--- src/rtl/nn_param_loader_if.sv ---
// Parameter-loader bus: serial word/command inputs and the active bank, status and readback outputs.
interface nn_param_loader_if #(
  parameter int WIDTH     = 8,
  parameter int N_NEURONS = 4,
  parameter int N_INPUTS  = 4
);
  localparam int TOTAL = N_NEURONS * (N_INPUTS + 1);
  localparam int CW    = $clog2(TOTAL + 1);

  logic [WIDTH-1:0]       data_in;
  logic                   data_valid;
  logic [1:0]             cmd;
  logic [TOTAL*WIDTH-1:0] params;
  logic                   params_valid;
  logic                   shadow_full;
  logic [CW-1:0]          word_count;
  logic                   commit_err;
  logic [WIDTH-1:0]       data_out;

  modport master (
    output data_in, data_valid, cmd,
    input  params, params_valid, shadow_full, word_count, commit_err, data_out
  );

  modport slave (
    input  data_in, data_valid, cmd,
    output params, params_valid, shadow_full, word_count, commit_err, data_out
  );
endinterface

--- src/rtl/nn_param_loader.sv ---
// Double-buffered NN parameter loader: words shift into a shadow chain, COMMIT copies it to the active bank one edge later;
// no backpressure, one accept per clock. NN_PARAM_READBACK_EN adds a registered serial readback on data_out.
module nn_param_loader #(
  parameter int WIDTH     = 8,
  parameter int N_NEURONS = 4,
  parameter int N_INPUTS  = 4
) (
  input logic              clk,
  input logic              reset,
  nn_param_loader_if.slave bus
);
  localparam int TOTAL = N_NEURONS * (N_INPUTS + 1);
  localparam int CW    = $clog2(TOTAL + 1);
  localparam int BITS  = TOTAL * WIDTH;

  localparam logic [1:0] CMD_LOAD   = 2'b01;
  localparam logic [1:0] CMD_COMMIT = 2'b10;
  localparam logic [1:0] CMD_CLEAR  = 2'b11;

  localparam logic [CW-1:0] FULL_COUNT = CW'(TOTAL);

  // Shadow index 0 lives in the low word; new words enter at the top.
  logic [BITS-1:0] r_shadow;
  logic [BITS-1:0] r_params;
  logic [CW-1:0]   r_word_count;
  logic            r_shadow_full;
  logic            r_params_valid;
  logic            r_commit_err;

  logic            w_accept;
  logic            w_commit;
  logic            w_clear;
  logic [CW-1:0]   w_count_inc;

  assign w_accept    = (bus.cmd == CMD_LOAD) && bus.data_valid;
  assign w_commit    = (bus.cmd == CMD_COMMIT);
  assign w_clear     = (bus.cmd == CMD_CLEAR);
  assign w_count_inc = r_shadow_full ? r_word_count : r_word_count + CW'(1);

  always_ff @(posedge clk) begin
    if (reset) begin
      r_shadow       <= '0;
      r_params       <= '0;
      r_word_count   <= '0;
      r_shadow_full  <= 1'b0;
      r_params_valid <= 1'b0;
      r_commit_err   <= 1'b0;
    end else if (w_accept) begin
      r_shadow      <= {bus.data_in, r_shadow[BITS-1:WIDTH]};
      r_word_count  <= w_count_inc;
      r_shadow_full <= (w_count_inc == FULL_COUNT);
    end else if (w_clear) begin
      r_shadow      <= '0;
      r_word_count  <= '0;
      r_shadow_full <= 1'b0;
      r_commit_err  <= 1'b0;
    end else if (w_commit) begin
      // A partial set never reaches the datapath; the attempt is flagged instead.
      if (r_shadow_full) begin
        r_params       <= r_shadow;
        r_params_valid <= 1'b1;
        r_word_count   <= '0;
        r_shadow_full  <= 1'b0;
      end else begin
        r_commit_err <= 1'b1;
      end
    end
  end

  assign bus.params       = r_params;
  assign bus.params_valid = r_params_valid;
  assign bus.shadow_full  = r_shadow_full;
  assign bus.word_count   = r_word_count;
  assign bus.commit_err   = r_commit_err;

`ifdef NN_PARAM_READBACK_EN
  logic [WIDTH-1:0] r_data_out;

  always_ff @(posedge clk) begin
    if (reset) begin
      r_data_out <= '0;
    end else if (w_accept) begin
      r_data_out <= r_shadow[WIDTH-1:0];
    end
  end

  assign bus.data_out = r_data_out;
`else
  assign bus.data_out = '0;
`endif
endmodule

--- src/flat_wrapper.sv ---
// flat-port wrapper written by rule: the top's interface ports become plain ports
module nn_param_loader_flat 
#(
  parameter int WIDTH     = 8,
  parameter int N_NEURONS = 4,
  parameter int N_INPUTS  = 4
)
  (clk, reset, bus_data_in, bus_data_valid, bus_cmd, bus_params, bus_params_valid, bus_shadow_full, bus_word_count, bus_commit_err, bus_data_out);
  nn_param_loader_if #(.WIDTH(WIDTH), .N_NEURONS(N_NEURONS), .N_INPUTS(N_INPUTS)) bus_i ();
  input logic clk;
  input logic reset;
  input wire logic [$bits(bus_i.data_in)-1:0] bus_data_in;
  input wire logic [$bits(bus_i.data_valid)-1:0] bus_data_valid;
  input wire logic [$bits(bus_i.cmd)-1:0] bus_cmd;
  output wire logic [$bits(bus_i.params)-1:0] bus_params;
  output wire logic [$bits(bus_i.params_valid)-1:0] bus_params_valid;
  output wire logic [$bits(bus_i.shadow_full)-1:0] bus_shadow_full;
  output wire logic [$bits(bus_i.word_count)-1:0] bus_word_count;
  output wire logic [$bits(bus_i.commit_err)-1:0] bus_commit_err;
  output wire logic [$bits(bus_i.data_out)-1:0] bus_data_out;
  assign bus_i.data_in = bus_data_in;
  assign bus_i.data_valid = bus_data_valid;
  assign bus_i.cmd = bus_cmd;
  assign bus_params = bus_i.params;
  assign bus_params_valid = bus_i.params_valid;
  assign bus_shadow_full = bus_i.shadow_full;
  assign bus_word_count = bus_i.word_count;
  assign bus_commit_err = bus_i.commit_err;
  assign bus_data_out = bus_i.data_out;
  nn_param_loader #(.WIDTH(WIDTH), .N_NEURONS(N_NEURONS), .N_INPUTS(N_INPUTS)) u_core (.clk(clk), .reset(reset), .bus(bus_i));
endmodule
--- config.mk ---
export PLATFORM = ihp-sg13g2
export DESIGN_NAME = nn_param_loader_flat
export DESIGN_NICKNAME = d
export VERILOG_FILES = /design/src/rtl/nn_param_loader_if.sv /design/src/rtl/nn_param_loader.sv /design/src/flat_wrapper.sv
export SDC_FILE = /design/constraint.sdc
export NUM_CORES = 1
export LEC_CHECK = 0
export BUFFER_PORTS_ARGS = -buffer_cell sg13g2_buf_2
export CAP_MARGIN = 20
export CORE_MARGIN = 30
export CORE_UTILIZATION = 57
export DETAILED_ROUTE_END_ITERATION = 6
export PLACE_DENSITY = 0.84
export SETUP_SLACK_MARGIN = 0.05
export SLEW_MARGIN = 20
export SYNTH_ARGS = -nofsm -noshare
export SYNTH_HDL_FRONTEND = slang
export SYNTH_SLANG_ARGS = --single-unit
--- constraint.sdc ---
create_clock -name clk -period 1.22 [get_ports clk]
set_input_delay 0.244 -clock clk [delete_from_list [all_inputs] [get_ports clk]]
set_output_delay 0.244 -clock clk [all_outputs]
set_load 0.05 [all_outputs]
--- ihp-sg13g2_excerpts/config.mk ---
# From ihp-sg13g2/config.mk (excerpt)
# A value set with ?= is a default, which the design's own settings replace.
export DONT_USE_CELLS += \
sg13g2_lgcp_1 \
sg13g2_sighold \
sg13g2_slgcp_1 \
sg13g2_dfrbp_2
export MIN_ROUTING_LAYER    ?= Metal2
export MAX_ROUTING_LAYER    ?= Metal5
--- ihp-sg13g2_excerpts/tech.lef ---
# From ihp-sg13g2/lef/sg13g2_tech.lef (excerpt)
LAYER Metal1
  TYPE ROUTING ;
  DIRECTION HORIZONTAL ;
  PITCH 0.42 ;
  WIDTH 0.16 ;
END Metal1
LAYER Metal2
  TYPE ROUTING ;
  DIRECTION VERTICAL ;
  PITCH 0.48 ;
  WIDTH 0.20 ;
END Metal2
LAYER Metal3
  TYPE ROUTING ;
  DIRECTION HORIZONTAL ;
  PITCH 0.42 ;
  WIDTH 0.20 ;
END Metal3
LAYER Metal4
  TYPE ROUTING ;
  DIRECTION VERTICAL ;
  PITCH 0.48 ;
  WIDTH 0.20 ;
END Metal4
LAYER Metal5
  TYPE ROUTING ;
  DIRECTION HORIZONTAL ;
  PITCH 0.42 ;
  WIDTH 0.20 ;
END Metal5
# From ihp-sg13g2/lef/sg13g2_stdcell.lef (excerpt)
SITE CoreSite
  CLASS CORE ;
  SIZE 0.48 BY 3.78 ;
END CoreSite
--- ihp-sg13g2_excerpts/setRC.tcl ---
# From ihp-sg13g2/setRC.tcl (excerpt)
# kohm/um and pF/um, for estimates until the routed wires are extracted.
set_layer_rc -layer Metal2 -resistance 2.53519E-03 -capacitance 1.69121E-04
set_layer_rc -layer Metal3 -resistance 1.54329E-03 -capacitance 1.82832E-04
set_layer_rc -layer Metal4 -resistance 6.31424E-04 -capacitance 1.66454E-04
set_layer_rc -layer Metal5 -resistance 6.84051E-04 -capacitance 8.57431E-05
set_wire_rc -signal -resistance 2.07259E-03 -capacitance 1.73072E-04
set_wire_rc -clock -resistance 2.48603E-03 -capacitance 1.44812E-04
--- ihp-sg13g2_excerpts/cells.lib ---
/* Excerpt of the cell library that the flow read, with its values unchanged. Cells: for some kinds
   of gate, the type with the most instances after synthesis of the first run. It also covers part
   of the worst setup path after layout of the first run. Some of that path's arcs have their delay
   table, in full. Other cells, attributes and tables are omitted. */
/* ihp-sg13g2/lib/sg13g2_stdcell_typ_1p20V_25C.lib */
library (sg13g2_stdcell_typ_1p20V_25C) {
  delay_model : table_lookup;
  capacitive_load_unit (1,pf);
  leakage_power_unit : "1pW";
  time_unit : "1ns";
  voltage_unit : "1V";
  nom_temperature : 25;
  nom_voltage : 1.2;
  operating_conditions (sg13g2_stdcell_typ_1p20V_25C) {
    process : 1;
    temperature : 25;
    voltage : 1.2;
  }
  lu_table_template (TIMING_DELAY_7x7ds1) {
    variable_1 : input_net_transition;
    variable_2 : total_output_net_capacitance;
  }
  cell (sg13g2_a21oi_1) {
    area : 9.072;
    cell_leakage_power : 114.477;
    pin (Y) {
      direction : "output";
      function : "!((A1*A2)+B1)";
    }
    pin (A1) {
      direction : "input";
      capacitance : 0.00301392;
      rise_capacitance : 0.00298592;
      fall_capacitance : 0.00304192;
    }
    pin (A2) {
      direction : "input";
      capacitance : 0.00304949;
      rise_capacitance : 0.00309582;
      fall_capacitance : 0.00300316;
    }
    pin (B1) {
      direction : "input";
      capacitance : 0.00287829;
      rise_capacitance : 0.0029488;
      fall_capacitance : 0.00280779;
    }
  }
  cell (sg13g2_buf_1) {
    area : 7.2576;
    pin (X) {
      direction : "output";
      function : "A";
      timing () {
        related_pin : "A";
        timing_sense : positive_unate;
        timing_type : combinational;
        cell_rise (TIMING_DELAY_7x7ds1) {
          index_1 ("0.0186, 0.0966, 0.174, 0.3294, 0.6408, 1.263, 2.5074");
          index_2 ("0.001, 0.0234, 0.039, 0.0648, 0.108, 0.18, 0.3");
          values ( \
            "0.0497009, 0.115315, 0.158891, 0.230819, 0.350969, 0.551218, 0.884669", \
            "0.0829743, 0.149228, 0.192875, 0.26469, 0.385024, 0.585176, 0.91895", \
            "0.103788, 0.170779, 0.214343, 0.286279, 0.406452, 0.606907, 0.940268", \
            "0.132908, 0.202704, 0.246186, 0.317797, 0.437829, 0.63809, 0.971759", \
            "0.172056, 0.249008, 0.292117, 0.363637, 0.483223, 0.683356, 1.01661", \
            "0.224761, 0.315172, 0.358203, 0.429152, 0.5489, 0.747993, 1.08054", \
            "0.295565, 0.406667, 0.45348, 0.525325, 0.64542, 0.845755, 1.1786" \
          );
        }
      }
    }
    pin (A) {
      direction : "input";
      capacitance : 0.00226339;
      rise_capacitance : 0.00229273;
      fall_capacitance : 0.00223405;
    }
  }
  cell (sg13g2_dfrbpq_1) {
    area : 48.9888;
    cell_leakage_power : 510.516;
    pin (Q) {
      direction : "output";
      function : "IQ";
    }
    pin (CLK) {
      direction : "input";
      capacitance : 0.00276968;
      rise_capacitance : 0.00296935;
      fall_capacitance : 0.00253673;
    }
    pin (D) {
      direction : "input";
      capacitance : 0.00141962;
      rise_capacitance : 0.00140953;
      fall_capacitance : 0.00142972;
    }
    pin (RESET_B) {
      direction : "input";
      capacitance : 0.00508666;
      rise_capacitance : 0.00509659;
      fall_capacitance : 0.00507838;
    }
    ff (IQ,IQN) {
      clear : "RESET_B'";
      clocked_on : "CLK";
      next_state : "D";
    }
  }
  cell (sg13g2_dfrbpq_2) {
    area : 50.8032;
    pin (Q) {
      direction : "output";
      function : "IQ";
      timing () {
        related_pin : "CLK";
        timing_sense : non_unate;
        timing_type : rising_edge;
        cell_fall (TIMING_DELAY_7x7ds1) {
          index_1 ("0.0186, 0.0966, 0.174, 0.3294, 0.6408, 1.263, 2.5074");
          index_2 ("0.001, 0.0468, 0.078, 0.1296, 0.216, 0.36, 0.6");
          values ( \
            "0.166796, 0.229169, 0.264228, 0.321604, 0.417295, 0.576601, 0.841756", \
            "0.204373, 0.266674, 0.301771, 0.359087, 0.454836, 0.614001, 0.879566", \
            "0.229688, 0.291984, 0.327085, 0.384473, 0.480137, 0.639458, 0.904642", \
            "0.266348, 0.328652, 0.363775, 0.42114, 0.516847, 0.676008, 0.941281", \
            "0.317347, 0.379652, 0.414753, 0.472102, 0.567793, 0.727, 0.992259", \
            "0.386113, 0.448498, 0.483598, 0.540978, 0.636648, 0.795895, 1.06114", \
            "0.47277, 0.535037, 0.570129, 0.627507, 0.723248, 0.882508, 1.14765" \
          );
        }
      }
    }
    pin (CLK) {
      direction : "input";
      capacitance : 0.00277906;
      rise_capacitance : 0.00297907;
      fall_capacitance : 0.00254571;
    }
    pin (D) {
      direction : "input";
      capacitance : 0.00142328;
      rise_capacitance : 0.00141333;
      fall_capacitance : 0.00143324;
    }
    pin (RESET_B) {
      direction : "input";
      capacitance : 0.00513072;
      rise_capacitance : 0.00514108;
      fall_capacitance : 0.00512209;
    }
    ff (IQ,IQN) {
      clear : "RESET_B'";
      clocked_on : "CLK";
      next_state : "D";
    }
  }
  cell (sg13g2_nand2_1) {
    area : 7.2576;
    cell_leakage_power : 81.2456;
    pin (Y) {
      direction : "output";
      function : "!(A*B)";
    }
    pin (A) {
      direction : "input";
      capacitance : 0.00288593;
      rise_capacitance : 0.00292764;
      fall_capacitance : 0.00284422;
    }
    pin (B) {
      direction : "input";
      capacitance : 0.00297812;
      rise_capacitance : 0.00309603;
      fall_capacitance : 0.0028602;
    }
  }
  cell (sg13g2_nand2_2) {
    area : 10.8864;
    pin (Y) {
      direction : "output";
      function : "!(A*B)";
      timing () {
        related_pin : "B";
        timing_sense : negative_unate;
        timing_type : combinational;
        cell_fall (TIMING_DELAY_7x7ds1) {
          index_1 ("0.0186, 0.0966, 0.174, 0.3294, 0.6408, 1.263, 2.5074");
          index_2 ("0.001, 0.0468, 0.078, 0.1296, 0.216, 0.36, 0.6");
          values ( \
            "0.0335398, 0.133185, 0.199677, 0.309473, 0.493418, 0.799786, 1.31017", \
            "0.0573555, 0.170153, 0.237361, 0.347459, 0.53152, 0.838136, 1.34871", \
            "0.0707263, 0.201703, 0.271956, 0.383336, 0.567648, 0.874229, 1.38559", \
            "0.0874377, 0.253501, 0.332187, 0.450887, 0.638709, 0.946017, 1.45676", \
            "0.109149, 0.33448, 0.431088, 0.567201, 0.771483, 1.08904, 1.60204", \
            "0.141235, 0.454795, 0.580609, 0.752435, 0.993675, 1.34648, 1.8855", \
            "0.190172, 0.620193, 0.797667, 1.02807, 1.33693, 1.76615, 2.37824" \
          );
        }
      }
    }
    pin (A) {
      direction : "input";
      capacitance : 0.00559162;
      rise_capacitance : 0.00568422;
      fall_capacitance : 0.00549903;
    }
    pin (B) {
      direction : "input";
      capacitance : 0.00571313;
      rise_capacitance : 0.00595231;
      fall_capacitance : 0.00547395;
    }
  }
}
* The excerpt's cells in the synthesized netlist of the first run *
instances and area
  cell type         number  area of all instances (um^2)
  dfrbpq_1          328     16,068.3
  nand2_1           232     1,683.8
  a21oi_1           168     1,524.1
  nand2_2           92      1,001.5
  buf_1             44      319.3
  other types (21)  433     4,890.9
  total             1,297   25,488.0

* Slew, load and delay along the final worst setup path of the first run *
With extracted wires. A load is pins plus wire; the timer also models wire resistance, so a delay can differ from the table's value at that load.

launch
  kind = reg-to-reg
  clock arrival at the launching flip-flop = 0.3140 ns

arc by arc
  cell type  timing arc  transitions   input wire delay (ns)  input transition (ns)  fanout  load (pF)  arc delay (ns)  output arrival (ns)
  dfrbpq_2   CLK -> Q    rise -> fall  0.0000                 0.0250                 6       0.0282     0.2067          0.5206
  nand2_2    A -> Y      fall -> rise  0.0005                 0.0558                 4       0.0181     0.0582          0.5793
  or2_1      B -> X      rise -> rise  0.0001                 0.0553                 2       0.0183     0.1192          0.6986
  buf_8      A -> X      rise -> rise  0.0001                 0.0825                 8       0.0524     0.1066          0.8053
  buf_4      A -> X      rise -> rise  0.0017                 0.0404                 8       0.0474     0.1199          0.9269
  buf_1      A -> X      rise -> rise  0.0010                 0.0622                 4       0.0291     0.1500          1.0779
  nand2_2    B -> Y      rise -> fall  0.0001                 0.1243                 1       0.0078     0.0797          1.1576
  a21oi_1    A2 -> Y     fall -> rise  0.0001                 0.0452                 1       0.0057     0.0925          1.2503

end of the path
  arrival time = 1.2503 ns
  required time = 1.4035 ns
  setup slack = 0.1531 ns

==> results of run 1 <==
[through the flow]
step                cells  setup WS (ns)  power, uW  instance area [sq um]  utilization
global route         1952         0.0706      25000                  32300        0.735
CTS                  1952         0.0659      24500                  32300        0.735
floorplan            1631          0.149      15100                  27900            -
finish               1952          0.153      24500                  32300        0.735
detailed placement   1895        -0.0561      15200                  29900        0.680
global placement     1893         0.0572      15200                  29900        0.680
[layout make-up]
type	instances	area, sq um	share of cell area
clock buffers	57	2390	0.0741
multi-input cells	842	7430	0.230
inverters	5	27.2	0.000844
flip-flops and latches	328	16100	0.498
repair buffers	384	3910	0.121
tie cells	336	2440	0.0756
[flip-flops by register name, indices dropped and copies added, names as in the netlist]
signal,cells
u_core.bus.commit_err,1
u_core.bus.params,160
u_core.bus.params_valid,1
u_core.bus.shadow_full,1
u_core.bus.word_count,5
u_core.r_shadow,160
[tightest hold or removal path, cell delays in order]
cell and delay, ns:
buf_2 0.06, a22oi_1 0.07, nor2_1 0.04
[per-layer routing]
layer | vias to the layer above | track usage | wire length [microns]
Metal4 | 2 | 0.00299 | 2750
Metal2 | 5049 | 0.257 | 30300
Metal3 | 377 | 0.124 | 19900
Metal5 | - | 0 | 4
Metal1 | 5645 | - | -
[placed cells by master (no fill, tap or decap)]
cell type and instances:
tiehi 328, dfrbpq_1 327, nand2_1 232, buf_2 220, a21oi_1 168, nor2_1 163, a22oi_1 162, buf_1 112
nand2_2 92, buf_16 48, buf_8 47, buf_4 14, tielo 8, o21ai_1 6, inv_1 5, nor2b_1 3
nand3b_1 3, nor2_2 2, or2_1 2, nor3_2 2, nor4_1 2, and2_1 1, xor2_1 1, nand2b_1 1
nand4_1 1, a221oi_1 1, dfrbpq_2 1
[timing repair]
item / 4_1_cts / 5_1_grt
resized for setup: 0 / 2
hold buffers: 0 / 0
setup endpoints to repair: 0 / 20
[synth_stat cells]
master	n	area, sq um
or2_1	2	18.1
buf_8	30	708
a21oi_1	168	1520
a22oi_1	162	1760
buf_2	20	181
nor2_1	163	1180
nand2_2	92	1000
inv_1	5	27.2
nand2_1	232	1680
buf_1	44	319
buf_4	14	203
tiehi	1	7.26
and2_1	1	9.07
xor2_1	1	14.5
o21ai_1	6	54.4
nor2b_1	3	27.2
nor4_1	2	21.8
nand3b_1	3	38.1
tielo	1	7.26
nor3_2	2	32.7
buf_16	12	544
nand2b_1	1	9.07
a221oi_1	1	14.5
nand4_1	1	10.9
dfrbpq_1	328	16100
nor2_2	2	21.8
[logic make-up (layout without fill, tap and decap cells)]
logic type      Yosys count  in the layout
compound gates          337            337
flops                   328            328
xor+xnor                  1              1
buf+inv                 125            446
other cells               2            336
simple gates            504            504
[final timing paths]
path                                              to  slack [ns]
hold reg to reg   u_core.bus.commit_err$_SDFFE_PP0P_        0.29
hold / removal     u_core.r_shadow[158]$_SDFFE_PP0P_        0.13
setup reg to reg  u_core.bus.params[41]$_SDFFE_PP0P_        0.15
setup / recovery  u_core.bus.params[41]$_SDFFE_PP0P_        0.15
[report_power, final]
| part | internal, uW | switching, uW | total [uW] |
|---|---|---|---|
| Clock | 6220 | 3150 | 9370 |
| Sequential | 14600 | 7.23 | 14600 |
| Combinational | 154 | 409 | 563 |
| Total | 21000 | 3560 | 24500 |
==> impl_metrics.csv, run 1 <==
group,metric,value,unit
run_status,outcome,"finished, final reports clean",
setup_path,slowest_delay,0.21,ns
clock_network,cts_max_path_buffers,3,
placed_design,port_buffers,180,
clock_network,cts_root_buffer,"buf_8",
routing,drt-total-wl,53000,microns
sta,setup-tns-final,0,ns
clock_network,cts_buffers,50,
clock_network,cts_tree,"done",
worst_hold_path,hp-class,"in2reg",
grt,antenna_found_initial,0,
floorplan,die_h,271,microns
finish,diodes,0,
setup_path,crit_path_start,"u_core.bus.shadow_full$_SDFFE_PP0P_",
grt,grt_pass1_vias,11100,
grt,track_usage,0.0925,
floorplan,taps,0,
logic_synthesis,ys_types,26,
worst_hold_path,min_from,"bus_data_in[6]",
finish,drive_above_1_share,0.218,
setup_path,cp_data_required_time,1.40,ns
logic_synthesis,synth_cells,1297,
clock_network,insertion_delay,0.32,ns
sta,finalHoldViolCount,0,
setup_path,reg2reg_from,"u_core.bus.shadow_full$_SDFFE_PP0P_",
sta,maxSlewHeadroom,0.917,
sta,fmax,937,MHz
setup_path,endpoint_kind,"flip-flop",
setup_path,critPathBufInv,3,
routing,ant_nets,0,
sta,worst_clock_skew,0.0114,ns
routing,drt_iter0_drc,728,
sta,rsz0062_at_grt,"false",
clock_network,cts_sinks,328,
placed_design,hpwl,40200,microns
floorplan,die_area,73700,sq um
sta,drv_fanout,0,
routing,first_pass_iters,5,
sta,fin_crit,1.07,ns
logic_synthesis,synth_compound_area_frac,0.131,
setup_path,cp_num_cells,7,
setup_path,cpMostUsedCell,"nand2_2",
setup_path,r2r_cells,7,
routing,wl_per_cell,27.1,microns
clock_network,clk_pin_slew_worst_paths,0.03,ns
floorplan,start_util,0.581,
logic_synthesis,yosysSeqAreaShare,0.630,
logic_synthesis,synth-seq-cells,328,
sta,report.final.slew_viol_count,0,
logic_synthesis,syn_area,25500,sq um
finish,nets,1960,
sta,min_period_over_period,0.874,
setup_path,crit_family,"buffers and inverters",
placed_design,gp_congestion,0.513,
job,maxCapViolations,0,
clock_network,htree_levels,3,
setup_path,critPathKind,"reg2reg",
logic_synthesis,synth_simple_gate_area_frac,0.159,
sta,finalSetupViolCount,0,
logic_synthesis,synth.area.mux_share,0,
setup_path,slowest_stage,"dfrbpq_2",
logic_synthesis,syn_avg_cell_area,19.7,sq um
sta,worst_pin_slew,0.209,ns
power,power_density,760,nW/um^2
setup_path,arrival,1.25,ns
power,max-vdd-ir-drop,16.7,mV
clock_network,post-cts-setup-buffers,0,
grt,grt_pass1_wl,80000,microns
power,p_leak,0.958,uW
worst_hold_path,holdPathStages,3,
logic_synthesis,synth_warnings,1,
floorplan,coreArea,43900,sq um
finish,areaGrowthSynthToFinish,26.5,%
floorplan,die-width,271,microns
setup_path,worst_setup_path_start_kind,"flip-flop",
routing,dr_total_vias,11100,
grt,grt_max_degree,9,
setup_path,worstPathCellList,"nand2_2 -> or2_1 -> buf_8 -> buf_4 -> buf_1 -> nand2_2 -> a21oi_1",
logic_synthesis,synth_xor_area_frac,0.000569,
routing,drc,0,
floorplan,row_count,55,
routing,viasPerCell,5.67,
floorplan,ios,189,
grt,grt_overflow,0,
setup_path,cp_max_fo,8,
sta,whs,0.128,ns
finish,fillers,1822,
logic_synthesis,synth_comb_area_leader,"simple AND/OR/NAND/NOR gates",
Power figures use the tool's default switching activity.
==> run 2, diff against run 1 <==
--- a/config.mk
+++ b/config.mk
@@ -10,6 +10,7 @@
 export CORE_MARGIN = 30
 export CORE_UTILIZATION = 57
 export DETAILED_ROUTE_END_ITERATION = 6
+export GPL_TIMING_DRIVEN = 0
 export PLACE_DENSITY = 0.84
 export SETUP_SLACK_MARGIN = 0.05
 export SLEW_MARGIN = 20
==> impl_metrics.csv, run 2 (synthesized netlist as in run 1, its figures left out) <==
group,metric,value,unit
setup_path,arrival,1.34,ns
clock_network,insertion_delay,0.32,ns
sta,drv_fanout,0,
run_status,outcome,"finished, final reports clean",
power,pwr-share-seq,0.595,
clock_network,cts_tree,"done",
sta,worst_clock_skew,0.0115,ns
sta,fin_crit,1.16,ns
sta,report.final.slew_viol_count,0,
floorplan,die_h,271,microns
setup_path,cp_max_fo,8,
setup_path,worst_setup_path_start_kind,"input port",
placed_design,gp_congestion,0.514,
power,pwr-share-clk,0.381,
routing,highest_layer,"Metal5",
grt,antenna_found_initial,0,
finish,multi_input_area,7500,sq um
setup_path,endpoint_kind,"flip-flop",
grt,grt_overflow,0,
routing,wl_metal2,30900,microns
job,maxCapViolations,0,
power,swShare,0.145,
sta,maxSlewHeadroom,0.871,
placed_design,dp.cells,1914,
routing,viasPerCell,5.60,
finish,final_cell_mix,"tiehi, dfrbpq_1, nand2_1",
sta,min_period_over_period,0.950,
finish,stdcell_area,33000,sq um
floorplan,coreArea,43900,sq um
setup_path,reg2reg_from,"u_core.bus.shadow_full$_SDFFE_PP0P_",
setup_path,r2r_slack,0.10,ns
routing,drc,0,
finish,regArea,16100,sq um
finish,fillers,1776,
finish,layout_commonest_cell,"tiehi",
worst_hold_path,holdPathStages,3,
power,p_sw,3550,uW
sta,worst_pin_slew,0.323,ns
routing,route.metal4.wl,1970,microns
grt,grt_max_degree,9,
placed_design,port_buffers,177,
sta,finalHoldViolCount,0,
grt,grt_pass1_wl,81500,microns
worst_hold_path,hold_end,"u_core.r_shadow[156]$_SDFFE_PP0P_",
finish,diodes,0,
sta,finalSetupViolCount,0,
power,p_leak,0.927,uW
floorplan,taps,0,
clock_network,clk_pin_slew_worst_paths,0.03,ns
setup_path,critPathKind,"in2reg",
setup_path,r2r_end,"u_core.bus.params[123]$_SDFFE_PP0P_",
power,p_comb_frac,0.024,
routing,first_pass_iters,5,
power,max-vdd-ir-drop,11.2,mV
sta,rsz0062_at_grt,"true",
worst_hold_path,hp-class,"in2reg",
finish,drive_above_1_share,0.229,
routing,drt_iter0_drc,692,
placed_design,post_dp_cell_area,30300,sq um
floorplan,die_area,73700,sq um
worst_hold_path,min_from,"bus_data_in[4]",
clock_network,htree_levels,3,
setup_path,r2r_cells,9,
routing,drt-total-wl,54600,microns
finish,areaGrowthSynthToFinish,29.6,%
grt,grt_pass1_vias,11300,
floorplan,row_count,55,
clock_network,cts_buffers,50,
routing,metal3WireLength,21700,microns
grt,track_usage,0.0948,
clock_network,cts_max_path_buffers,3,
setup_path,cp_data_required_time,1.40,ns
clock_network,cts_root_buffer,"buf_8",
sta,whs,0.124,ns
finish,stdcell_count,1979,
clock_network,cts_sinks,328,
routing,wl_per_cell,27.6,microns
power,intPower,21000,uW
floorplan,die-width,271,microns
power,power_density,742,nW/um^2
sta,fmax,863,MHz
floorplan,ios,189,
placed_design,hpwl,42100,microns
routing,dr_total_vias,11100,
finish,nets,1987,
routing,ant_nets,0,
floorplan,start_util,0.581,
finish,utilization,0.753,
run 2: worst max-delay path by stage:
stage | start | end | slack [ns]
after floorplan | u_core.bus.shadow_full$_SDFFE_PP0P_ | u_core.bus.params[100]$_SDFFE_PP0P_ | 0.15
after global placement | reset | u_core.bus.params[107]$_SDFFE_PP0P_ | 0.04
final | bus_data_valid | u_core.r_shadow[9]$_SDFFE_PP0P_ | 0.06
after CTS | u_core.bus.shadow_full$_SDFFE_PP0P_ | u_core.bus.params[95]$_SDFFE_PP0P_ | 0.05
after detailed placement | bus_cmd[1] | u_core.bus.params[75]$_SDFFE_PP0P_ | -0.76
after global routing | u_core.bus.shadow_full$_SDFFE_PP0P_ | u_core.bus.params[93]$_SDFFE_PP0P_ | 0.02
run 2: layout make-up:
| cell class | count | area share |
|---|---|---|
| plain buffers | 120 | 0.0592 |
| clock buffers | 57 | 0.0723 |
| inverters | 5 | 0.000824 |
| multi-input cells | 842 | 0.227 |
| flip-flops and latches | 328 | 0.486 |
| tie cells | 336 | 0.0738 |
| repair buffers | 291 | 0.0805 |
run 2: critical path, stage by stage:
cell and delay, ns:
buf_2 0.08, nand2_2 0.06, nor2_2 0.08, buf_8 0.09
buf_1 0.21, buf_2 0.17, buf_1 0.19, a22oi_1 0.13
nor2_1 0.09
run 2: per-stage QoR:
step / total power (uW) / worst slack (ns) / setup TNS (ns)
floorplan: 15100 / 0.149 / 0
global placement: 15200 / 0.0366 / 0
detailed placement: 15300 / -0.764 / -113.69
CTS: 24500 / 0.0509 / 0
global route: 25000 / 0.0152 / 0
finish: 24500 / 0.0613 / 0
run 2: repair_timing:
item,CTS,global route
setup buffers,3,5
hold buffers,0,0
cloned,0,0
endpoints found under the setup margin,166,91
pin swaps,1,2
resized for setup,40,33
run 2: layer usage:
metal / vias to the layer above / track usage
Metal1: 5722 / -
Metal4: 4 / 0.00158
Metal2: 5052 / 0.257
Metal5: - / 0
Metal3: 303 / 0.134
run 2: power groups by stage:
stage | combinational (uW) | clock [uW] | sequential, uW
global route | 655 | 9720 | 14600
detailed placement | 551 | 0 | 14700
floorplan | 386 | 0 | 14700
CTS | 559 | 9370 | 14600
global placement | 486 | 0 | 14700
finish | 594 | 9330 | 14600
==> run 3, diff against run 2 <==
==> constraint.sdc (replaced) <==
create_clock -name clk -period 1.22 [get_ports clk]
set_input_delay 0.366 -clock clk [delete_from_list [all_inputs] [get_ports clk]]
set_output_delay 0.366 -clock clk [all_outputs]
set_load 0.05 [all_outputs]
==> impl_metrics.csv, run 3 (synthesized netlist as in run 1, its figures left out) <==
group,metric,value,unit
run_status,outcome,"finished, final reports clean",
floorplan,coreArea,43900,sq um
sta,setup-tns-final,0,ns
floorplan,start_util,0.581,
sta,rsz0062_at_grt,"true",
routing,viasPerCell,5.63,
setup_path,slowest_delay,0.18,ns
clock_network,htree_levels,3,
setup_path,cp_data_required_time,1.40,ns
clock_network,clk_pin_slew_worst_paths,0.03,ns
job,maxCapViolations,0,
worst_hold_path,hp-class,"in2reg",
clock_network,insertion_delay,0.32,ns
power,p_sw,3550,uW
setup_path,r2r_end,"u_core.bus.params[93]$_SDFFE_PP0P_",
finish,final_cell_mix,"tiehi, dfrbpq_1, nand2_1",
setup_path,cpMostUsedCell,"buf_2",
placed_design,port_buffers,177,
setup_path,slowest_stage,"buf_1",
grt,antenna_found_initial,0,
setup_path,reg2reg_from,"u_core.bus.shadow_full$_SDFFE_PP0P_",
grt,grt_overflow,0,
placed_design,post_dp_cell_area,30300,sq um
floorplan,taps,0,
clock_network,cts_buffers,50,
floorplan,die_h,271,microns
routing,drt-total-wl,54900,microns
setup_path,worst_setup_path_start_kind,"input port",
sta,worst_clock_skew,0.0110,ns
clock_network,cts_tree,"done",
finish,drive_above_1_share,0.234,
power,pwr-share-seq,0.595,
routing,drc,0,
placed_design,gp_congestion,0.514,
sta,fmax,844,MHz
finish,nets,1989,
placed_design,hpwl,42100,microns
clock_network,cts_sinks,328,
power,power_density,740,nW/um^2
grt,track_usage,0.0950,
grt,grt_pass1_wl,81700,microns
clock_network,cts_root_buffer,"buf_8",
setup_path,crit_path_start,"bus_data_valid",
placed_design,dp.cells,1914,
setup_path,endpoint_kind,"flip-flop",
sta,finalSetupViolCount,0,
sta,fin_crit,1.19,ns
floorplan,die-width,271,microns
power,p_leak,0.924,uW
power,p_comb_frac,0.025,
routing,wl_per_cell,27.7,microns
setup_path,critPathCapture,"u_core.r_shadow[9]$_SDFFE_PP0P_",
finish,stdcell_count,1981,
power,swShare,0.145,
floorplan,row_count,55,
sta,report.final.slew_viol_count,0,
clock_network,cts_max_path_buffers,3,
power,pwr-share-clk,0.380,
floorplan,ios,189,
routing,dr_total_vias,11200,
sta,finalHoldViolCount,0,
routing,drt_iter0_drc,722,
clock_network,hold_buffers,0,
setup_path,arrival,1.37,ns
sta,worst_pin_slew,0.261,ns
setup_path,r2r_slack,0.09,ns
sta,maxSlewHeadroom,0.896,
finish,areaGrowthSynthToFinish,30.1,%
floorplan,die_area,73700,sq um
power,intPower,21000,uW
grt,grt_pass1_vias,11300,
setup_path,r2r_cells,9,
power,max-vdd-ir-drop,11.2,mV
setup_path,cp_max_fo,8,
grt,grt_max_degree,9,
finish,diodes,0,
routing,ant_nets,0,
finish,layout_commonest_cell,"tiehi",
sta,drv_fanout,0,
sta,min_period_over_period,0.971,
routing,first_pass_iters,4,
setup_path,worstPathCellList,"buf_2 -> nand2_2 -> nor2_2 -> buf_8 -> buf_2 -> buf_2 -> buf_1 -> a22oi_1 -> nor2_1",
finish,stdcell_area,33200,sq um
setup_path,critPathKind,"in2reg",
-- run 3: stage by stage --
step / utilization / total power (uW) / setup slack [ns] / hold WS [ns]
finish: 0.755 / 24500 / 0.0350 / 0.245
global route: 0.755 / 25000 / 0.0131 / 0.199
CTS: 0.749 / 24500 / 0.0505 / 0.209
detailed placement: 0.690 / 15300 / -0.886 / 0.288
global placement: 0.672 / 15200 / -0.0854 / 0.274
floorplan: - / 15100 / 0.113 / 0.274
-- run 3: final cells by class --
type,instances,area [sq um]
Sequential cell,328,16100
Fill cell,1766,10800
Multi-Input combinational cell,842,7510
Timing Repair Buffer,293,2770
Tie cell,336,2440
Clock buffer,57,2390
Buffer,120,1960
Inverter,5,27.2
-- run 3: per-layer routing --
layer / global-route usage / wire (microns)
Metal2: 0.257 / 31100
Metal3: 0.134 / 21900
Metal4: 0.00182 / 1880
Metal5: 0 / 37
-- run 3: worst min path at each step --
stage | startpoint | endpoint | slack [ns] | cells past startpoint
floorplan | u_core.r_shadow[0]$_SDFFE_PP0P_ | u_core.bus.params[0]$_SDFFE_PP0P_ | 0.27 | 2
global placement | u_core.bus.commit_err$_SDFFE_PP0P_ | u_core.bus.commit_err$_SDFFE_PP0P_ | 0.27 | 2
detailed placement | u_core.bus.params[41]$_SDFFE_PP0P_ | u_core.bus.params[41]$_SDFFE_PP0P_ | 0.29 | 2
CTS | bus_data_in[6] | u_core.r_shadow[158]$_SDFFE_PP0P_ | 0.21 | 3
global route | bus_data_in[4] | u_core.r_shadow[156]$_SDFFE_PP0P_ | 0.20 | 3
finish | bus_data_in[6] | u_core.r_shadow[158]$_SDFFE_PP0P_ | 0.25 | 3
-- run 3: worst max-delay path, delay by kind of cell --
family / cells / cell delay [ns]
buffers and inverters: 5 / 0.63
AO/OA/AOI/OAI: 1 / 0.13
AND/OR/NAND/NOR: 3 / 0.23
-- run 3: what timing repair did --
item / CTS / global route
resized for setup: 47 / 45
pin swaps: 1 / 2
hold endpoints to repair: 0 / 0
setup buffers: 5 / 5
endpoints found under the setup margin: 229 / 98
-- run 3: power groups by stage --
stage / Sequential [uW] / Combinational (uW) / Clock (uW)
after floorplan: 14700 / 386 / 0
after detailed placement: 14700 / 551 / 0
after global routing: 14600 / 664 / 9720
final: 14600 / 605 / 9330
after global placement: 14700 / 486 / 0
after CTS: 14600 / 565 / 9370
